[config.mk]
export PLATFORM = ihp-sg13g2
export DESIGN_NAME = fetch_queue_unit
export DESIGN_NICKNAME = d
export VERILOG_FILES = /design/src/rtl/fetch_pkg.sv /design/src/rtl/fetch_fifo.sv /design/src/rtl/fetch_queue_unit.sv
export SDC_FILE = /design/constraint.sdc
export NUM_CORES = 1
export LEC_CHECK = 0
export BUFFER_PORTS_ARGS = -buffer_cell sg13g2_buf_4
export CORE_AREA = 24 24 302 305
export CTS_CLUSTER_SIZE = 5
export DETAILED_ROUTE_END_ITERATION = 8
export DIE_AREA = 0 0 326 329
export GPL_TIMING_DRIVEN = 0
export MAX_ROUTING_LAYER = Metal4
export SYNTH_ARGS = -nofsm -noshare
export SYNTH_HDL_FRONTEND = slang
export SYNTH_SLANG_ARGS = --single-unit
[constraint.sdc]
create_clock -name Clk -period 1.2 [get_ports Clk]
set_input_delay 0.12 -clock Clk [delete_from_list [all_inputs] [get_ports Clk]]
set_output_delay 0.12 -clock Clk [all_outputs]
set_load 0.02 [all_outputs]
[src/rtl/fetch_pkg.sv]
`default_nettype none
// ============================================================================
// Module   : fetch_pkg
// Purpose  : Shared definitions for the instruction-fetch front end.
//            Holds the default address and instruction widths, the PC
//            increment in bytes, and the prefetch queue entry layout.
// Revision : 1.0  initial release
// ============================================================================
package fetch_pkg;

  localparam int C_ADDR_W   = 32;
  localparam int C_INST_W   = 32;
  localparam int INST_BYTES = C_INST_W / 8;

  // One prefetch queue entry. The PC is in the upper bits and the word in the
  // lower bits, so a flat vector of the same width packs as {pc, inst}.
  typedef struct packed {
    logic [C_ADDR_W-1:0] pc;
    logic [C_INST_W-1:0] inst;
  } fetch_entry_t;

  // Width that holds queue count plus one in-flight fetch without overflow.
  function automatic int occ_width(input int depth);
    return $clog2(depth + 1) + 1;
  endfunction

endpackage
`default_nettype wire

[src/rtl/fetch_fifo.sv]
`default_nettype none
// ============================================================================
// Module   : fetch_fifo
// Purpose  : Synchronous DEPTH-entry FIFO of prefetch entries with push,
//            pop and a dominant flush. Pointers wrap at DEPTH, so any legal
//            DEPTH >= 2 works, not only powers of two.
// Ports    : i_clk, i_rst_n  clock and asynchronous active-low reset
//            i_push, i_data  write an entry at the tail
//            i_pop           drop the head entry
//            i_flush         empty the FIFO (wins over push and pop)
//            o_head          head entry (meaningful while !o_empty)
//            o_count         number of stored entries, 0..DEPTH
//            o_empty, o_full occupancy flags
// Revision : 1.0  initial release
// ============================================================================
module fetch_fifo
  import fetch_pkg::*;
#(
  parameter int WIDTH = $bits(fetch_entry_t),
  parameter int DEPTH = 4
) (
  input  logic                       i_clk,
  input  logic                       i_rst_n,
  input  logic                       i_push,
  input  logic [WIDTH-1:0]           i_data,
  input  logic                       i_pop,
  input  logic                       i_flush,
  output logic [WIDTH-1:0]           o_head,
  output logic [$clog2(DEPTH+1)-1:0] o_count,
  output logic                       o_empty,
  output logic                       o_full
);

  localparam int PTR_W = (DEPTH > 1) ? $clog2(DEPTH) : 1;
  localparam int CNT_W = $clog2(DEPTH + 1);

  logic [WIDTH-1:0] r_mem [DEPTH];
  logic [PTR_W-1:0] r_wptr;
  logic [PTR_W-1:0] r_rptr;
  logic [CNT_W-1:0] r_count;

  logic             w_do_push;
  logic             w_do_pop;
  logic [PTR_W-1:0] w_wptr_nxt;
  logic [PTR_W-1:0] w_rptr_nxt;

  assign w_do_push  = i_push && !i_flush;
  assign w_do_pop   = i_pop && !i_flush && (r_count != '0);
  assign w_wptr_nxt = (r_wptr == PTR_W'(DEPTH - 1)) ? '0 : r_wptr + 1'b1;
  assign w_rptr_nxt = (r_rptr == PTR_W'(DEPTH - 1)) ? '0 : r_rptr + 1'b1;

  always_ff @(posedge i_clk or negedge i_rst_n) begin
    if (!i_rst_n) begin
      r_wptr  <= '0;
      r_rptr  <= '0;
      r_count <= '0;
    end else if (i_flush) begin
      r_wptr  <= '0;
      r_rptr  <= '0;
      r_count <= '0;
    end else begin
      if (w_do_push) r_wptr <= w_wptr_nxt;
      if (w_do_pop)  r_rptr <= w_rptr_nxt;
      if (w_do_push && !w_do_pop)      r_count <= r_count + 1'b1;
      else if (w_do_pop && !w_do_push) r_count <= r_count - 1'b1;
    end
  end

  // Storage needs no reset: o_count qualifies every read.
  always_ff @(posedge i_clk) begin
    if (w_do_push) r_mem[r_wptr] <= i_data;
  end

  assign o_head  = r_mem[r_rptr];
  assign o_count = r_count;
  assign o_empty = (r_count == '0);
  assign o_full  = (r_count == CNT_W'(DEPTH));

  a_no_overflow : assert property (@(posedge i_clk) disable iff (!i_rst_n)
    !(i_push && !i_flush && o_full));

endmodule
`default_nettype wire

[src/rtl/fetch_queue_unit.sv]
`default_nettype none
// ============================================================================
// Module   : fetch_queue_unit
// Purpose  : Instruction-fetch front end. Holds the PC, issues sequential
//            fetches to a one-cycle-latency instruction memory, buffers the
//            returned words with their PCs in a prefetch queue and delivers
//            them to decode over valid/ready. A redirect flushes the queue,
//            drops in-flight data and restarts fetch at the aligned target.
// Ports    : Clk, Clrn                 clock, asynchronous active-low reset
//            imem_req/addr/rdata       instruction memory interface
//            redir_valid/redir_pc      branch/jump redirect
//            out_valid/ready/inst/pc   decode handshake
//            stat_fetch_cnt/flush_cnt  delivery / redirect counters
// Options  : FETCH_STATS_EN  when defined, the stat counters are built;
//            otherwise both stat outputs are tied to zero.
// Revision : 1.0  initial release
// ============================================================================
module fetch_queue_unit
  import fetch_pkg::*;
#(
  parameter int                ADDR_W   = C_ADDR_W,
  parameter int                INST_W   = C_INST_W,
  parameter int                DEPTH    = 4,
  parameter logic [ADDR_W-1:0] RESET_PC = '0
) (
  input  logic              Clk,
  input  logic              Clrn,
  output logic              imem_req,
  output logic [ADDR_W-1:0] imem_addr,
  input  logic [INST_W-1:0] imem_rdata,
  input  logic              redir_valid,
  input  logic [ADDR_W-1:0] redir_pc,
  output logic              out_valid,
  input  logic              out_ready,
  output logic [INST_W-1:0] out_inst,
  output logic [ADDR_W-1:0] out_pc,
  output logic [31:0]       stat_fetch_cnt,
  output logic [31:0]       stat_flush_cnt
);

  localparam int                c_entry_w = ADDR_W + INST_W;
  localparam int                c_cnt_w   = $clog2(DEPTH + 1);
  localparam int                c_occ_w   = occ_width(DEPTH);
  localparam logic [ADDR_W-1:0] c_pc_inc  = ADDR_W'(INST_W / 8);

  logic [ADDR_W-1:0]    r_pc;
  logic                 r_inflight;
  logic [ADDR_W-1:0]    r_inflight_pc;
  logic                 r_kill;

  logic [c_entry_w-1:0] w_head;
  logic [c_cnt_w-1:0]   w_count;
  logic                 w_empty;
  logic                 w_full;
  logic [c_occ_w-1:0]   w_occ;
  logic                 w_issue;
  logic                 w_push;
  logic                 w_pop;
  logic                 w_out_valid;

  // Occupancy counts the registered queue depth plus the outstanding fetch;
  // a pop in the same cycle is deliberately not credited.
  assign w_occ       = c_occ_w'(w_count) + c_occ_w'(r_inflight);
  assign w_issue     = !redir_valid && (w_occ < c_occ_w'(DEPTH));
  assign w_push      = r_inflight && !r_kill && !redir_valid;
  assign w_out_valid = !w_empty && !redir_valid;
  assign w_pop       = w_out_valid && out_ready;

  // Request is forced low while reset is held so the port shows its reset
  // value immediately on an asynchronous assertion.
  assign imem_req  = w_issue && Clrn;
  assign imem_addr = r_pc;
  assign out_valid = w_out_valid;
  assign out_pc    = w_empty ? '0 : w_head[c_entry_w-1 -: ADDR_W];
  assign out_inst  = w_empty ? '0 : w_head[INST_W-1:0];

  always_ff @(posedge Clk or negedge Clrn) begin
    if (!Clrn) begin
      r_pc          <= RESET_PC;
      r_inflight    <= 1'b0;
      r_inflight_pc <= '0;
      r_kill        <= 1'b0;
    end else if (redir_valid) begin
      r_pc       <= {redir_pc[ADDR_W-1:2], 2'b00};
      r_inflight <= 1'b0;
      r_kill     <= r_inflight;
    end else begin
      r_kill <= 1'b0;
      if (w_issue) begin
        r_pc          <= r_pc + c_pc_inc;
        r_inflight    <= 1'b1;
        r_inflight_pc <= r_pc;
      end else begin
        r_inflight <= 1'b0;
      end
    end
  end

  fetch_fifo #(
    .WIDTH (c_entry_w),
    .DEPTH (DEPTH)
  ) u_fifo (
    .i_clk   (Clk),
    .i_rst_n (Clrn),
    .i_push  (w_push),
    .i_data  ({r_inflight_pc, imem_rdata}),
    .i_pop   (w_pop),
    .i_flush (redir_valid),
    .o_head  (w_head),
    .o_count (w_count),
    .o_empty (w_empty),
    .o_full  (w_full)
  );

  // Target alignment discards the low address bits; the full flag is only
  // consumed by the FIFO's own overflow check.
  logic w_unused;
  assign w_unused = ^{redir_pc[1:0], w_full};

`ifdef FETCH_STATS_EN
  logic [31:0] r_fetch_cnt;
  logic [31:0] r_flush_cnt;

  always_ff @(posedge Clk or negedge Clrn) begin
    if (!Clrn) begin
      r_fetch_cnt <= '0;
      r_flush_cnt <= '0;
    end else begin
      if (w_pop)       r_fetch_cnt <= r_fetch_cnt + 32'd1;
      if (redir_valid) r_flush_cnt <= r_flush_cnt + 32'd1;
    end
  end

  assign stat_fetch_cnt = r_fetch_cnt;
  assign stat_flush_cnt = r_flush_cnt;
`else
  assign stat_fetch_cnt = '0;
  assign stat_flush_cnt = '0;
`endif

endmodule
`default_nettype wire

* Word-level counts from Yosys, hierarchy flattened
Memory sizes are Yosys's and may differ from the RTL's.
Index checks and enable logic that the tools add are counted.
W data, S select, Z words.
** Word-level totals
- Output and inout bits :: 162
- Input bits :: 68
- RAM bits :: 256
- Flip-flop bits (word level) :: 73
- Memories :: 1
- Bits in read-only memories :: 0
- Bits in latches :: 0
** Memory list
- u_fifo.r_mem :: words 4, width 64, rd ports 1, clocked after Yosys merged registers in 0, write ports 1, RTL line fetch_fifo.sv:37 : logic [WIDTH-1:0] r_mem [DEPTH];
** Operators by class
- Divide/modulo/power cells :: 0
- Order comparisons :: 1
- Mux-type cells :: 18
- Bitwise operators :: 1
- Add/sub/neg operators :: 6
- Shift-type cells :: 0
- Multiply operators :: 0
- Equality and inequality tests :: 2
- Reduce and logical (&&, ||, !) cells :: 23
** Operator list (count)
- $mux W32 :: 4
- $add A32 B3 Y32 const B :: 1
- $mux W2 :: 6
- $logic_and A1 B1 Y1 :: 11
- $mux W3 :: 3
- $reduce_bool A2 Y1 :: 3
- $reduce_bool A3 Y1 :: 2
- $logic_not A1 Y1 :: 5
- $mux W1 :: 5
- $add A2 B1 Y2 const B :: 2
- $add A3 B1 Y4 :: 1
- $eq A2 B2 Y1 const B :: 2
- $lt A4 B3 Y1 const B :: 1
- $add A3 B1 Y3 const B :: 1
- $logic_not A3 Y1 :: 1
- $sub A3 B1 Y3 const B :: 1
- $reduce_and A2 Y1 :: 1
- $not A1 Y1 :: 1

* Longest topological paths before layout
Gate-level depths: netlist of the first run.
- Depth in word-level cells :: 10
- Gate-level depth with buffers :: 8
- Gate-level depth less buffers :: 5

* Hierarchy
From an unflattened synthesis of the first run, not the netlist that was laid out.
** Unflattened totals
- Cell total of the unflattened synthesis :: 1074
- Area, all modules :: 28115.9 um2
** Modules (own cells, without submodules)
- fetch_fifo :: cells each 674, area an instance 21573.2 um2, instances 1
- fetch_queue_unit :: cells each 400, area an instance 6542.7 um2, instances 1

* Least setup slack after synthesis of the first run
OpenSTA, ideal clock, no wires.
- Path kind :: register -> register
- Start point :: register r_pc[4] (netlist: imem_addr[4])
- End point :: register r_pc[21] (netlist: imem_addr[21])
- Clock period less this slack :: 1299 ps
- Path slack :: -99 ps
- Buffers on the path :: 1
- Library setup time :: 128 ps
- Required time :: 1072 ps
- Cell stages (with the launch flop) :: 7
- Arrival :: 1171 ps
- Cell sequence :: dfrbpq_1 -> nand4_1 -> nor4_2 -> buf_8 -> nand4_1 -> xor2_1 -> o21ai_1
** On the way
- Longest elaborated chain between the ends :: 3
** Ends and longest elaborated chain
- start: declaration :: RTL line fetch_queue_unit.sv:46 : logic [ADDR_W-1:0] r_pc;
- start signal: assignment :: RTL line fetch_queue_unit.sv:84 : r_pc <= {redir_pc[ADDR_W-1:2], 2'b00};
- start signal: assignment :: RTL line fetch_queue_unit.sv:90 : r_pc <= r_pc + c_pc_inc;
- $add A32 B3 Y32 :: RTL line fetch_queue_unit.sv:90
- $mux W32 :: RTL line fetch_queue_unit.sv:89 : if (w_issue) begin
- $mux W32 :: RTL line fetch_queue_unit.sv:83 : end else if (redir_valid) begin
Every way passes these cells. The select of a mux whose other input is x is not followed.
A chain may end at the register's enable or synchronous reset.

* Worst setup path in the final report of the first run
- Start point :: register r_inflight
- End point :: register r_pc[14] (netlist: imem_addr[14])
** On the way
- Longest elaborated chain between the ends :: 4
** Ends and longest elaborated chain
- start: declaration :: RTL line fetch_queue_unit.sv:47 : logic r_inflight;
- start signal: assignment :: RTL line fetch_queue_unit.sv:80 : r_inflight <= 1'b0;
- start signal: assignment :: RTL line fetch_queue_unit.sv:85 : r_inflight <= 1'b0;
- start signal: assignment :: RTL line fetch_queue_unit.sv:91 : r_inflight <= 1'b1;
- $add A3 B1 Y4 :: RTL line fetch_queue_unit.sv:63 : assign w_occ = c_occ_w'(w_count) + c_occ_w'(r_inflight);
- $lt A4 B3 Y1 :: RTL line fetch_queue_unit.sv:64 : assign w_issue = !redir_valid && (w_occ < c_occ_w'(DEPTH));
- $logic_and A1 B1 Y1 :: RTL line fetch_queue_unit.sv:64
- $reduce_bool A2 Y1 (no line)
Every way passes these cells.

==> impl_results.md, run 1 <==
- Time the final worst path needs with I/O delays and setup: around 1400 ps
- Launching element of the worst setup path: r_inflight$_DFF_PN0_
- Dominant register cell in the synthesized netlist: sg13g2_dfrbpq_1
- Register-to-register path setup slack: -180 ps
- Count of synthesis-stage warnings from yosys: 1
- DRT Wirelength: between 60 and 70 mm
- Metal3 routing resource usage after global routing: roughly 12%
- Cell count after synthesis: 1,054
- Net count reported at finish: roughly 1,900
- GRT Residual Overflow: 0
- Share of cells above drive strength 1: between 20 and 30%
- Count of antenna diodes in the layout: 0
- LEAKAGE: between 2000 and 3000 nW
- End point of the worst hold path: imem_addr[24]$_DFFE_PN0P_
- Largest net degree at the start of global routing: 17
- DRT antenna net count: 0
- Antenna violations before repair: 0
- Critical path peak fanout: 3
- Number of global-route vias before repair: 11,412
- Minimum setup slack after placement: -903 ps
- Final core utilization: a little under three fifths
- Area share of the leading cell type in the synthesized netlist: just under 60%
- Class of the worst hold path: in -> reg
- Placed cell area: roughly 32,000 um2
- PwrDens: between 900 and 1000 nW/um2
- Maximum capacitance violations: 0
- Violations in the final reports: max-fanout violations, negative setup slack
- Metal4 Use GR: less than 1%
- H-tree level count: 4
- Max-fanout violation count: 1
- Worst R2R Path Depth: 11
- Peak Freq: between 0.7 and 0.8 GHz
- Element type at the critical path start: flip-flop
- Number of placed cells counting well taps: ~1,600
- Largest buffer count on any clock path: 3
- Largest clock skew in the final design: approximately 17 ps
- Setup TNS: -25,990 ps
- Clock insertion delay at the later pin of the skew report: 310 ps
- Reg-to-reg startpoint: r_inflight$_DFF_PN0_
- Clock sink count: between 300 and 400
- Via density per instance: around 5.4
- Number of filler cells placed in the layout: roughly 3,600
- Endpoint of the lowest-slack register-to-register path: imem_addr[14]$_DFFE_PN0P_
- Type of element capturing the critical path: flip-flop
- Final Hold Viols: 0
- Final count of negative-setup-slack endpoints: 311
- Sequential area share after synthesis: just under 60%
- Worst voltage drop across the vdd grid: about 0.015 V
- TritonCTS clock tree: built
- Max-slew violation count: 0
- Non-filler cells, final: 1,878
- Total Die Area: around 110,000 um2
- Detailed-route wire length per cell: about 33 um
- GR Util Metal2: between 10% and 20%
- Final period utilization: 115%
- Violation count after the first detailed-route iteration: about 340
- Initial Utilization: a little over a third
- Flops & latches, synth: roughly 320
- Worst hold path depth: 4
- Commonest cells in the netlist: sg13g2_dfrbpq_1, sg13g2_mux2_1, sg13g2_buf_1, sg13g2_nor2b_1, sg13g2_mux4_1
- Library cells used by synthesis: 32
- Setup repair after global routing missed its margin: yes
- First-pass GRT wire length: between 90 and 100 mm
- Library cell occupying the most area in the post-synthesis netlist: sg13g2_dfrbpq_1
- Chip height: 329 um
- Top-level I/O count: 230
- Width of the die: about 330 um
- All-layer global routing usage: 10.3%
- Global placer's final weighted congestion: about 0.7
- Post-CTS clock slew at the launch and capture registers of the worst setup and hold paths: about 20 ps
- Path type of the worst setup path: reg -> reg
- Vias after detailed routing: between 10,000 and 15,000
- Biggest area contributors in the synthesized netlist: sg13g2_dfrbpq_1, sg13g2_mux2_1, sg13g2_mux4_1
- Final setup margin: -175 ps
- Root cell of the clock tree: sg13g2_buf_16
- Area added between synthesis and finish: 60.3%
- Avg Cell Area, Syn: around 25 um2
- Number of buffers added on ports: ~160
- Most Crowded Layer GR: Metal2
- Slew headroom: about nine tenths
- Result of the run: finished, violations left
- Floorplan core area: between 70,000 and 80,000 um2
- Most numerous cell in the Yosys netlist: sg13g2_dfrbpq_1
- Clock buffer count from CTS: 81
- Post-route cell area: around 43,000 um2
- Hold Startpoint: redir_valid
- Total DRC errors in the routed layout: 0
- Worst EP arrival: ~1600 ps
- Cell area after technology mapping: ~27,000 um2
- Slew at the pin closest to its max-slew limit: roughly 260 ps
- Half-perimeter wire length of the detailed placement result: ~44 mm
- Well-tap cell count: 0
- Number of core rows: between 70 and 80
- Initial DRT Pass Iterations: 4
- Required time at the worst-slack endpoint: 1380 ps
critical path: stages (launching register included):
cell	delay (ps)
sg13g2_dfrbpq_2	200
sg13g2_buf_1	70
sg13g2_and3_2	110
sg13g2_buf_8	80
sg13g2_nor4_2	130
sg13g2_buf_8	140
sg13g2_buf_16	70
sg13g2_buf_16	60
sg13g2_buf_8	70
sg13g2_nand3_1	90
sg13g2_xor2_1	120
sg13g2_o21ai_1	90
report_power, final:
part           total (mW)  switching, mW  internal (mW)
Clock                14.0           4.00           9.97
Combinational        8.04           2.64           5.40
Sequential           18.9           1.03           17.9
Total                40.9           7.67           33.3
routing by layer:
metal | wire length (um) | part of all wire [%]
Metal4 | 667 | 1.1
Metal2 | 34200 | 54
Metal3 | 27900 | 44
Metal5 | 0 | 0
state kept, by name, summed over array words and instances (netlist names):
name and cells:
r_inflight_pc 30, r_kill 1, r_inflight 1, u_fifo.r_rptr 2, u_fifo.r_mem 248, imem_addr 30, u_fifo.r_wptr 2, u_fifo.o_count 3
cells by family (layout without fill, tap and decap cells):
| logic type | after synthesis | after routing | synth area share (%) |
|---|---|---|---|
| AO/OA/AOI/OAI | 36 | 36 | 1.23 |
| XOR/XNOR | 34 | 34 | 1.85 |
| buffers and inverters | 145 | 655 | 4.73 |
| flip-flops | 317 | 317 | 58.1 |
| multiplexers | 342 | 342 | 27.9 |
| other | 2 | 316 | 0.0543 |
| AND/OR/NAND/NOR | 178 | 178 | 6.16 |
timing repair:
item	CTS	global route
setup buffers	100	64
hold buffers	62	0
pin swaps	15	11
gates resized for setup	501	119
endpoints found under the setup margin	369	359
endpoints found under the hold margin	156	0
layout by cell type, fill, tap and decap left out, drive strengths merged, types with 3 or more instances in the layout:
cell type,netlist,layout
buf,142,590
dfrbpq,317,317
mux2,280,280
tiehi,1,248
tielo,1,68
nor2b,67,67
mux4,62,62
dlygate4sd3,0,62
nand2,35,35
o21ai,31,31
xor2,28,28
nand4,19,19
nor2,14,14
and2,12,12
nand3,9,9
and4,7,7
xnor2,6,6
a21oi,4,4
and3,4,4
nand3b,3,3
nor4,3,3
worst max-delay path by stage:
stage	endpoint	slack (ps)	depth (start not counted)
2_1_floorplan	imem_addr[21]$_DFFE_PN0P_	-80	6
3_3_place_gp	out_inst[22]	-490	5
3_5_place_dp	out_inst[22]	-900	7
4_1_cts	out_inst[0]	-250	6
5_1_grt	out_pc[6]	-290	6
6_report	imem_addr[14]$_DFFE_PN0P_	-180	11
final cells by class:
cell class,instances,area [um2],share of cell area [%]
Buffer,118,1760,4.12
Clock buffer,97,3810,8.89
Inverter,1,5.44,0.0127
Multi-Input combinational cell,590,10200,23.8
Sequential cell,317,15600,36.4
Tie cell,316,2290,5.36
Timing Repair Buffer,439,9180,21.4
through the flow:
step	hold WS [ps]	total power [mW]
6_report	177	40.9
5_1_grt	131	42.2
3_5_place_dp	287	24.7
3_3_place_gp	287	24.4
4_1_cts	141	40.8
2_1_floorplan	217	22.6
Note: power is estimated with default switching activity, not from simulation.
==> run 2, diff against run 1 <==
--- a/config.mk
+++ b/config.mk
@@ -5,11 +5,12 @@
 export SDC_FILE = /design/constraint.sdc
 export NUM_CORES = 1
 export LEC_CHECK = 0
+export ABC_AREA = 1
 export BUFFER_PORTS_ARGS = -buffer_cell sg13g2_buf_4
-export CORE_AREA = 24 24 302 305
+export CORE_AREA = 24 24 306 309
 export CTS_CLUSTER_SIZE = 5
 export DETAILED_ROUTE_END_ITERATION = 8
-export DIE_AREA = 0 0 326 329
+export DIE_AREA = 0 0 330 333
 export GPL_TIMING_DRIVEN = 0
 export MAX_ROUTING_LAYER = Metal4
 export SYNTH_ARGS = -nofsm -noshare
==> run 2 against run 1 <==
Net effect:
- sequential cell count unchanged
- clock-buffer cell count down 10
- clock skew shrank 5.8 ps
- global-route usage increased by 2.7 points
- the flow still finishes with violations (max-fanout violations, negative setup slack)
- design area grew 8.8%
- largest cell class unchanged
- die area grew 2.5%
- combinational power grew 120%
- via count rose by 54%
- critical endpoint is now imem_addr[30]$_DFFE_PN0P_
==> impl_results.md, run 2 <==
- Worst voltage drop across the vdd grid: 0.0170 V (was 0.0154 V)
- Highest-count cells in the layout ignoring fill and taps: sg13g2_o21ai_1, sg13g2_dfrbpq_1, sg13g2_nand2_1, sg13g2_tiehi, sg13g2_buf_16 (was sg13g2_dfrbpq_1, sg13g2_mux2_1, sg13g2_tiehi, sg13g2_buf_16, sg13g2_buf_1)
- Required time at the worst-slack endpoint: 1390 ps (was 1380 ps)
- Class of the worst hold path: in -> reg (unchanged)
- Total Die Area: 110,000 um2 (was 107,000 um2)
- Global placer's final weighted congestion: 0.666 (was 0.717)
- Worst EP arrival: 2270 ps (was 1560 ps)
- Final count of negative-setup-slack endpoints: 338 (was 311)
- Well-tap cell count: 0 (unchanged)
- Register ranked first by flip-flop count: u_fifo.r_mem (unchanged)
- Avg Cell Area, Syn: 15.4 um2 (was 25.4 um2)
- Root cell of the clock tree: sg13g2_buf_16 (unchanged)
- Initial Utilization: 34.8% (about the same)
- Commonest cells in the netlist: sg13g2_o21ai_1, sg13g2_dfrbpq_1, sg13g2_nand2_1, sg13g2_buf_1, sg13g2_inv_1 (was sg13g2_dfrbpq_1, sg13g2_mux2_1, sg13g2_buf_1, sg13g2_nor2b_1, sg13g2_mux4_1)
- GRT Residual Overflow: 0 (unchanged)
- DRT antenna net count: 0 (unchanged)
- TritonCTS clock tree: built (unchanged)
- Biggest area contributors in the synthesized netlist: sg13g2_dfrbpq_1, sg13g2_o21ai_1, sg13g2_nand2_1 (was sg13g2_dfrbpq_1, sg13g2_mux2_1, sg13g2_mux4_1)
- Chip height: 333 um (was 329 um)
- Max-slew violation count: 0 (unchanged)
- Type of element capturing the critical path: flip-flop (unchanged)
- Top-level I/O count: 230 (unchanged)
- Worst hold path depth: 3 (was 4)
- PwrDens: 1150 nW/um2 (was 956 nW/um2)
- Leading cell type in the layout, fill and taps excluded: sg13g2_o21ai_1 (was sg13g2_dfrbpq_1)
- Detailed-route wire length per cell: 33.6 um (was 33.5 um)
- Dominant register cell in the synthesized netlist: sg13g2_dfrbpq_1 (unchanged)
- Area added between synthesis and finish: 69.7% (was 60.3%)
- Clock sink count: 317 (unchanged)
- First-pass GRT wire length: 118 mm (was 91.0 mm)
- Initial DRT Pass Iterations: 5 (was 4)
- Final core utilization: 59.1% (was 55.8%)
- Flops & latches, synth: 317 (unchanged)
- Setup repair after global routing missed its margin: yes (unchanged)
- Number of buffers added on ports: 159 (was 157)
- Slew at the pin closest to its max-slew limit: 263 ps (was 259 ps)
- Area share of the leading cell type in the synthesized netlist: 56.6% (was 58.1%)
- Library cells used by synthesis: 23 (was 32)
- Vias after detailed routing: 15,651 (was 10,163)
- Number of filler cells placed in the layout: 3,679 (was 3,637)
- Max-fanout violation count: 1 (unchanged)
- Element type at the critical path start: flip-flop (unchanged)
- Post-CTS clock slew at the launch and capture registers of the worst setup and hold paths: 20 ps (about the same)
- Half-perimeter wire length of the detailed placement result: 54.9 mm (was 43.8 mm)
- Sequential area share after synthesis: 56.6% (was 58.1%)
- Violation count after the first detailed-route iteration: 1,255 (was 341)
- Width of the die: 330 um (was 326 um)
- Count of synthesis-stage warnings from yosys: 1 (unchanged)
- Net count reported at finish: 2,713 (was 1,932)
- Share of cells above drive strength 1: 25.6% (was 28.0%)
- Peak Freq: 0.479 GHz (was 0.727 GHz)
- All-layer global routing usage: 13.0% (was 10.3%)
- Number of global-route vias before repair: 15,015 (was 11,412)
- Cell area after technology mapping: 27,500 um2 (was 26,700 um2)
- Setup TNS: -101,320 ps (was -25,990 ps)
- DRT Wirelength: 88.9 mm (was 62.8 mm)
- Antenna violations before repair: 0 (unchanged)
- Largest clock skew in the final design: 10.7 ps (was 16.5 ps)
- Via density per instance: 5.91 (was 5.41)
- Slew headroom: 89.5% (was 89.7%)
- Final period utilization: 174% (was 115%)
- Final Hold Viols: 0 (unchanged)
- Path type of the worst setup path: reg -> reg (unchanged)
- Worst R2R Path Depth: 16 (was 11)
- Largest net degree at the start of global routing: 17 (unchanged)
- Final setup margin: -886 ps (was -175 ps)
- Time the final worst path needs with I/O delays and setup: 2090 ps (was 1380 ps)
- Maximum capacitance violations: 0 (unchanged)
- Most numerous cell in the Yosys netlist: sg13g2_o21ai_1 (was sg13g2_dfrbpq_1)
- Total DRC errors in the routed layout: 0 (unchanged)
- Number of core rows: 74 (was 73)
- Clock buffer count from CTS: 81 (unchanged)
- H-tree level count: 4 (unchanged)
- Floorplan core area: 78,800 um2 (was 76,700 um2)
- Violations in the final reports: max-fanout violations, negative setup slack (unchanged)
- Largest buffer count on any clock path: 3 (unchanged)
- Clock insertion delay at the later pin of the skew report: 320 ps (was 310 ps)
- Cell count after synthesis: 1,788 (was 1,054)
- Result of the run: finished, violations left (unchanged)
- Library cell occupying the most area in the post-synthesis netlist: sg13g2_dfrbpq_1 (unchanged)
- Critical path peak fanout: 6 (was 3)
- Count of antenna diodes in the layout: 0 (unchanged)
- LEAKAGE: 2570 nW (was 2650 nW)
- Largest register FFs: 248 (unchanged)
run 2: where the power goes:
| group | internal, mW | switching [mW] |
|---|---|---|
| combinational | 9.22 | 8.59 |
| clock | 9.88 | 4.11 |
| sequential | 20.0 | 1.62 |
run 2: final cells by class:
cell class | instances | area (um2) | share of cell area [%]
tie cells | 316 | 2290 | 4.92
repair buffers | 469 | 9990 | 21.5
inverters | 168 | 989 | 2.12
clock buffers | 87 | 3730 | 8.02
flip-flops and latches | 317 | 15500 | 33.4
plain buffers | 180 | 3840 | 8.25
multi-input cells | 1112 | 10200 | 21.9
run 2: metrics by stage:
stage	area [um2]	instances	hold slack [ps]	power (mW)	setup WS, ps
after floorplan	29800	2102	217	27.5	-1120
after global placement	32100	2261	274	32.0	-1540
after detailed placement	33000	2388	279	32.7	-1590
after CTS	43900	2584	0.192	51.2	-988
after global routing	46600	2649	-19.7	55.3	-1120
final	46600	2649	31.8	53.4	-886
run 2: timing repair:
action,4_1_cts,5_1_grt
pin swaps,123,84
gates resized for setup,803,227
endpoints found under the setup margin,368,366
setup buffers,104,93
hold endpoints to repair,9,0
hold buffers,9,0
run 2: cells by family (layout without fill, tap and decap cells):
family,after synthesis,in the layout,synth area share (%)
and+or+nand+nor,581,581,17.1
xor gates and xnor gates,11,11,0.582
buffers and inverters,357,904,8.34
DFF,317,317,56.6
AOI/OAI and AO/OA,520,520,17.4
other,2,316,0.0529
run 2: routing by layer:
metal	track usage, %	wire (um)
Metal3	14.5	35800
Metal5	-	0
Metal2	23.6	47300
Metal4	0.624	5860
run 2: path summary, 6_finish.rpt:
check,to,startpoint,slack [ps]
min in group asynchronous,r_inflight_pc[24]$_DFFE_PN0P_,Clrn,180
max,imem_addr[30]$_DFFE_PN0P_,imem_addr[2]$_DFFE_PN0P_,-890
min reg2reg,u_fifo.r_mem[1][7]$_DFFE_PP_,u_fifo.r_mem[1][7]$_DFFE_PP_,280
max reg2reg,imem_addr[30]$_DFFE_PN0P_,imem_addr[2]$_DFFE_PN0P_,-890
max in group asynchronous,imem_addr[3]$_DFFE_PN0P_,Clrn,350
min,imem_addr[30]$_DFFE_PN0P_,redir_pc[30],30
run 2: critical path, cell delays in order (launching register included):
cell	delay, ps
sg13g2_dfrbpq_2	190
sg13g2_nand2_2	70
sg13g2_nor3_2	100
sg13g2_nand4_1	150
sg13g2_nor3_2	140
sg13g2_nand4_1	180
sg13g2_nor3_2	140
sg13g2_nand4_1	180
sg13g2_nor3_2	120
sg13g2_nand4_1	110
sg13g2_buf_2	110
sg13g2_nor3_2	100
sg13g2_buf_8	110
sg13g2_nand3_1	100
sg13g2_buf_1	100
sg13g2_nand2_1	30
sg13g2_o21ai_1	50
==> run 3, diff against run 2 <==
--- a/config.mk
+++ b/config.mk
@@ -7,12 +7,14 @@
 export LEC_CHECK = 0
 export ABC_AREA = 1
 export BUFFER_PORTS_ARGS = -buffer_cell sg13g2_buf_4
-export CORE_AREA = 24 24 306 309
+export CELL_PAD_IN_SITES_DETAIL_PLACEMENT = 1
+export CELL_PAD_IN_SITES_GLOBAL_PLACEMENT = 2
+export CORE_AREA = 18 18 304 307
 export CTS_CLUSTER_SIZE = 5
 export DETAILED_ROUTE_END_ITERATION = 8
-export DIE_AREA = 0 0 330 333
+export DIE_AREA = 0 0 322 325
 export GPL_TIMING_DRIVEN = 0
-export MAX_ROUTING_LAYER = Metal4
+export PLACE_DENSITY_LB_ADDON = 0.1
 export SYNTH_ARGS = -nofsm -noshare
 export SYNTH_HDL_FRONTEND = slang
 export SYNTH_SLANG_ARGS = --single-unit
==> run 3 against run 2 <==
Net effect:
- the flow still finishes with violations (max-fanout violations, negative setup slack)
- power rose by 0.21%
- register-to-register slack worse by 110 ps
- routed wire length rose by 3.3%
- combinational power barely moved
- sequential share of layout area fell by 0.22 points
- design area up 0.64%
- non-clock buffer count increased by 23
- die area is 4.8% lower
- critical endpoint is now imem_addr[31]$_DFFE_PN0P_
- largest cell class unchanged
- largest power group unchanged
==> impl_results.md, run 3 (synthesized netlist as in run 2, its figures left out) <==
- Reg-to-reg startpoint: imem_addr[3]$_DFFE_PN0P_ (was imem_addr[2]$_DFFE_PN0P_)
- Number of global-route vias before repair: 15,133 (was 15,015)
- Root cell of the clock tree: sg13g2_buf_16 (unchanged)
- Endpoint of the lowest-slack register-to-register path: imem_addr[31]$_DFFE_PN0P_ (was imem_addr[30]$_DFFE_PN0P_)
- Clock buffer count from CTS: 81 (unchanged)
- Violation count after the first detailed-route iteration: 831 (was 1,255)
- Area added between synthesis and finish: 70.7% (was 69.7%)
- Largest buffer count on any clock path: 3 (unchanged)
- Slew headroom: 89.9% (was 89.5%)
- Max-slew violation count: 0 (unchanged)
- Detailed-route wire length per cell: 34.4 um (was 33.6 um)
- Largest register FFs: 248 (unchanged)
- Width of the die: 322 um (was 330 um)
- Net count reported at finish: 2,736 (was 2,713)
- Clock sink count: 317 (unchanged)
- Count of antenna diodes in the layout: 0 (unchanged)
- Top-level I/O count: 230 (unchanged)
- Final Hold Viols: 0 (unchanged)
- DRT Wirelength: 91.9 mm (was 88.9 mm)
- Class of the worst hold path: in -> reg (unchanged)
- LEAKAGE: 2440 nW (was 2570 nW)
- Clock insertion delay at the later pin of the skew report: 320 ps (about the same)
- Highest-count cells in the layout ignoring fill and taps: sg13g2_o21ai_1, sg13g2_dfrbpq_1, sg13g2_nand2_1, sg13g2_tiehi, sg13g2_buf_16 (unchanged)
- Result of the run: finished, violations left (unchanged)
- PwrDens: 1140 nW/um2 (was 1150 nW/um2)
- Metal4 WL post-DR: 2.58 mm (was 5.86 mm)
- Via density per instance: 5.64 (was 5.91)
- Setup repair after global routing missed its margin: yes (unchanged)
- Type of element capturing the critical path: flip-flop (unchanged)
- Multi-input gate area in the final layout: 10,200 um2 (about the same)
- DRT antenna net count: 0 (unchanged)
- Total DRC errors in the routed layout: 0 (unchanged)
- Initial Utilization: 33.5% (was 34.8%)
- Required time at the worst-slack endpoint: 1390 ps (about the same)
- Largest clock skew in the final design: 12.1 ps (was 10.7 ps)
- Number of core rows: 76 (was 74)
- Post-CTS clock slew at the launch and capture registers of the worst setup and hold paths: 20 ps (about the same)
- Global placer's final weighted congestion: 0.522 (was 0.666)
- Time the final worst path needs with I/O delays and setup: 2200 ps (was 2090 ps)
- Violations in the final reports: max-fanout violations, negative setup slack (unchanged)
- Worst voltage drop across the vdd grid: 0.0249 V (was 0.0170 V)
- Chip height: 325 um (was 333 um)
- Final setup margin: -996 ps (was -886 ps)
- Routed Metal2 length: 52.5 mm (was 47.3 mm)
- Final core utilization: 57.1% (was 59.1%)
- Half-perimeter wire length of the detailed placement result: 59.5 mm (was 54.9 mm)
- Number of buffers added on ports: 159 (unchanged)
- All-layer global routing usage: 10.0% (was 13.0%)
- Final period utilization: 183% (was 174%)
- Leading cell type in the layout, fill and taps excluded: sg13g2_o21ai_1 (unchanged)
- Launching element of the worst setup path: imem_addr[3]$_DFFE_PN0P_ (was imem_addr[2]$_DFFE_PN0P_)
- Critical path peak fanout: 7 (was 6)
- Worst R2R Path Depth: 18 (was 16)
- First-pass GRT wire length: 119 mm (was 118 mm)
- TritonCTS clock tree: built (unchanged)
- Number of filler cells placed in the layout: 5,088 (was 3,679)
- GRT Residual Overflow: 0 (unchanged)
- Setup TNS: -64,400 ps (was -101,320 ps)
- Total Die Area: 105,000 um2 (was 110,000 um2)
- Final count of negative-setup-slack endpoints: 341 (was 338)
- Slew at the pin closest to its max-slew limit: 253 ps (was 263 ps)
- Maximum capacitance violations: 0 (unchanged)
- Antenna violations before repair: 0 (unchanged)
- DR WL Metal3: 36.8 mm (was 35.8 mm)
- Vias after detailed routing: 15,040 (was 15,651)
- Max-fanout violation count: 1 (unchanged)
- Share of cells above drive strength 1: 25.7% (was 25.6%)
- Register area: 15,500 um2 (about the same)
- Worst EP arrival: 2380 ps (was 2270 ps)
- Capturing element of the worst setup path: imem_addr[31]$_DFFE_PN0P_ (was imem_addr[30]$_DFFE_PN0P_)
- Element type at the critical path start: flip-flop (unchanged)
- Register-to-register path setup slack: -1000 ps (was -890 ps)
- Largest net degree at the start of global routing: 17 (unchanged)
- Path type of the worst setup path: reg -> reg (unchanged)
- Placed cell area: 33,000 um2 (about the same)
- Peak Freq: 0.455 GHz (was 0.479 GHz)
- Worst hold path depth: 3 (unchanged)
- Post-route cell area: 46,900 um2 (was 46,600 um2)
- Well-tap cell count: 0 (unchanged)
- H-tree level count: 4 (unchanged)
- Initial DRT Pass Iterations: 4 (was 5)
- Register ranked first by flip-flop count: u_fifo.r_mem (unchanged)
- Minimum setup slack after placement: -1640 ps (was -1590 ps)
- Floorplan core area: 82,000 um2 (was 78,800 um2)
==> run 3: power by group <==
group | internal [mW] | switching (mW)
registers | 20.0 | 1.64
clock network | 9.86 | 4.13
logic | 9.44 | 8.48
==> run 3: timing repair <==
action | 4_1_cts | 5_1_grt
hold buffers | 28 | 0
cloned | 0 | 0
pin swaps | 125 | 96
hold endpoints to repair | 30 | 0
setup buffers | 80 | 133
endpoints found under the setup margin | 370 | 348
resized for setup | 592 | 430
==> run 3: layer usage <==
metal,vias up,share of wire (%),track usage [%]
Metal1,7535,-,-
Metal2,7192,57,24.7
Metal3,313,40,15.9
Metal4,0,2.8,0.140
Metal5,-,0,0
==> run 3: cell type report <==
type / count / share of cell area, %
Sequential cell: 317 / 33.2
Inverter: 168 / 2.04
Multi-Input combinational cell: 1112 / 21.8
Tie cell: 316 / 4.89
Clock buffer: 84 / 7.92
Buffer: 181 / 8.07
Timing Repair Buffer: 491 / 22.1
==> run 3: critical path, cell delays in order (launching register included) <==
cell and delay [ps]:
sg13g2_dfrbpq_2 190, sg13g2_nand2_2 60, sg13g2_nor3_2 110, sg13g2_nand4_1 160, sg13g2_buf_1 110, sg13g2_nor3_2 100
sg13g2_nand4_1 170, sg13g2_nor3_2 130, sg13g2_nand4_1 110, sg13g2_buf_2 110, sg13g2_nor3_2 90, sg13g2_nand4_1 100
sg13g2_buf_2 120, sg13g2_nor3_2 100, sg13g2_buf_8 110, sg13g2_nand3_1 110, sg13g2_nand2_1 60, sg13g2_nand3_1 80
sg13g2_nand2_1 40
==> run 3: worst min path at each step <==
| stage | from | to | slack (ps) |
|---|---|---|---|
| floorplan | Clrn | imem_addr[10]$_DFFE_PN0P_ | 220 |
| global placement | u_fifo.r_mem[1][7]$_DFFE_PP_ | u_fifo.r_mem[1][7]$_DFFE_PP_ | 280 |
| detailed placement | u_fifo.r_mem[0][43]$_DFFE_PP_ | u_fifo.r_mem[0][43]$_DFFE_PP_ | 280 |
| CTS | imem_rdata[8] | u_fifo.r_mem[1][8]$_DFFE_PP_ | 0.4 |
| global route | imem_rdata[8] | u_fifo.r_mem[1][8]$_DFFE_PP_ | -10 |
| finish | imem_rdata[9] | u_fifo.r_mem[3][9]$_DFFE_PP_ | 40 |
==> run 3: through the flow <==
| stage | power [mW] | hold slack [ps] | cells |
|---|---|---|---|
| final | 53.5 | 45.0 | 2669 |
| after global placement | 32.1 | 275 | 2261 |
| after detailed placement | 32.9 | 279 | 2389 |
| after floorplan | 27.5 | 217 | 2102 |
| after CTS | 50.9 | 0.388 | 2575 |
| after global routing | 55.8 | -12.1 | 2669 |
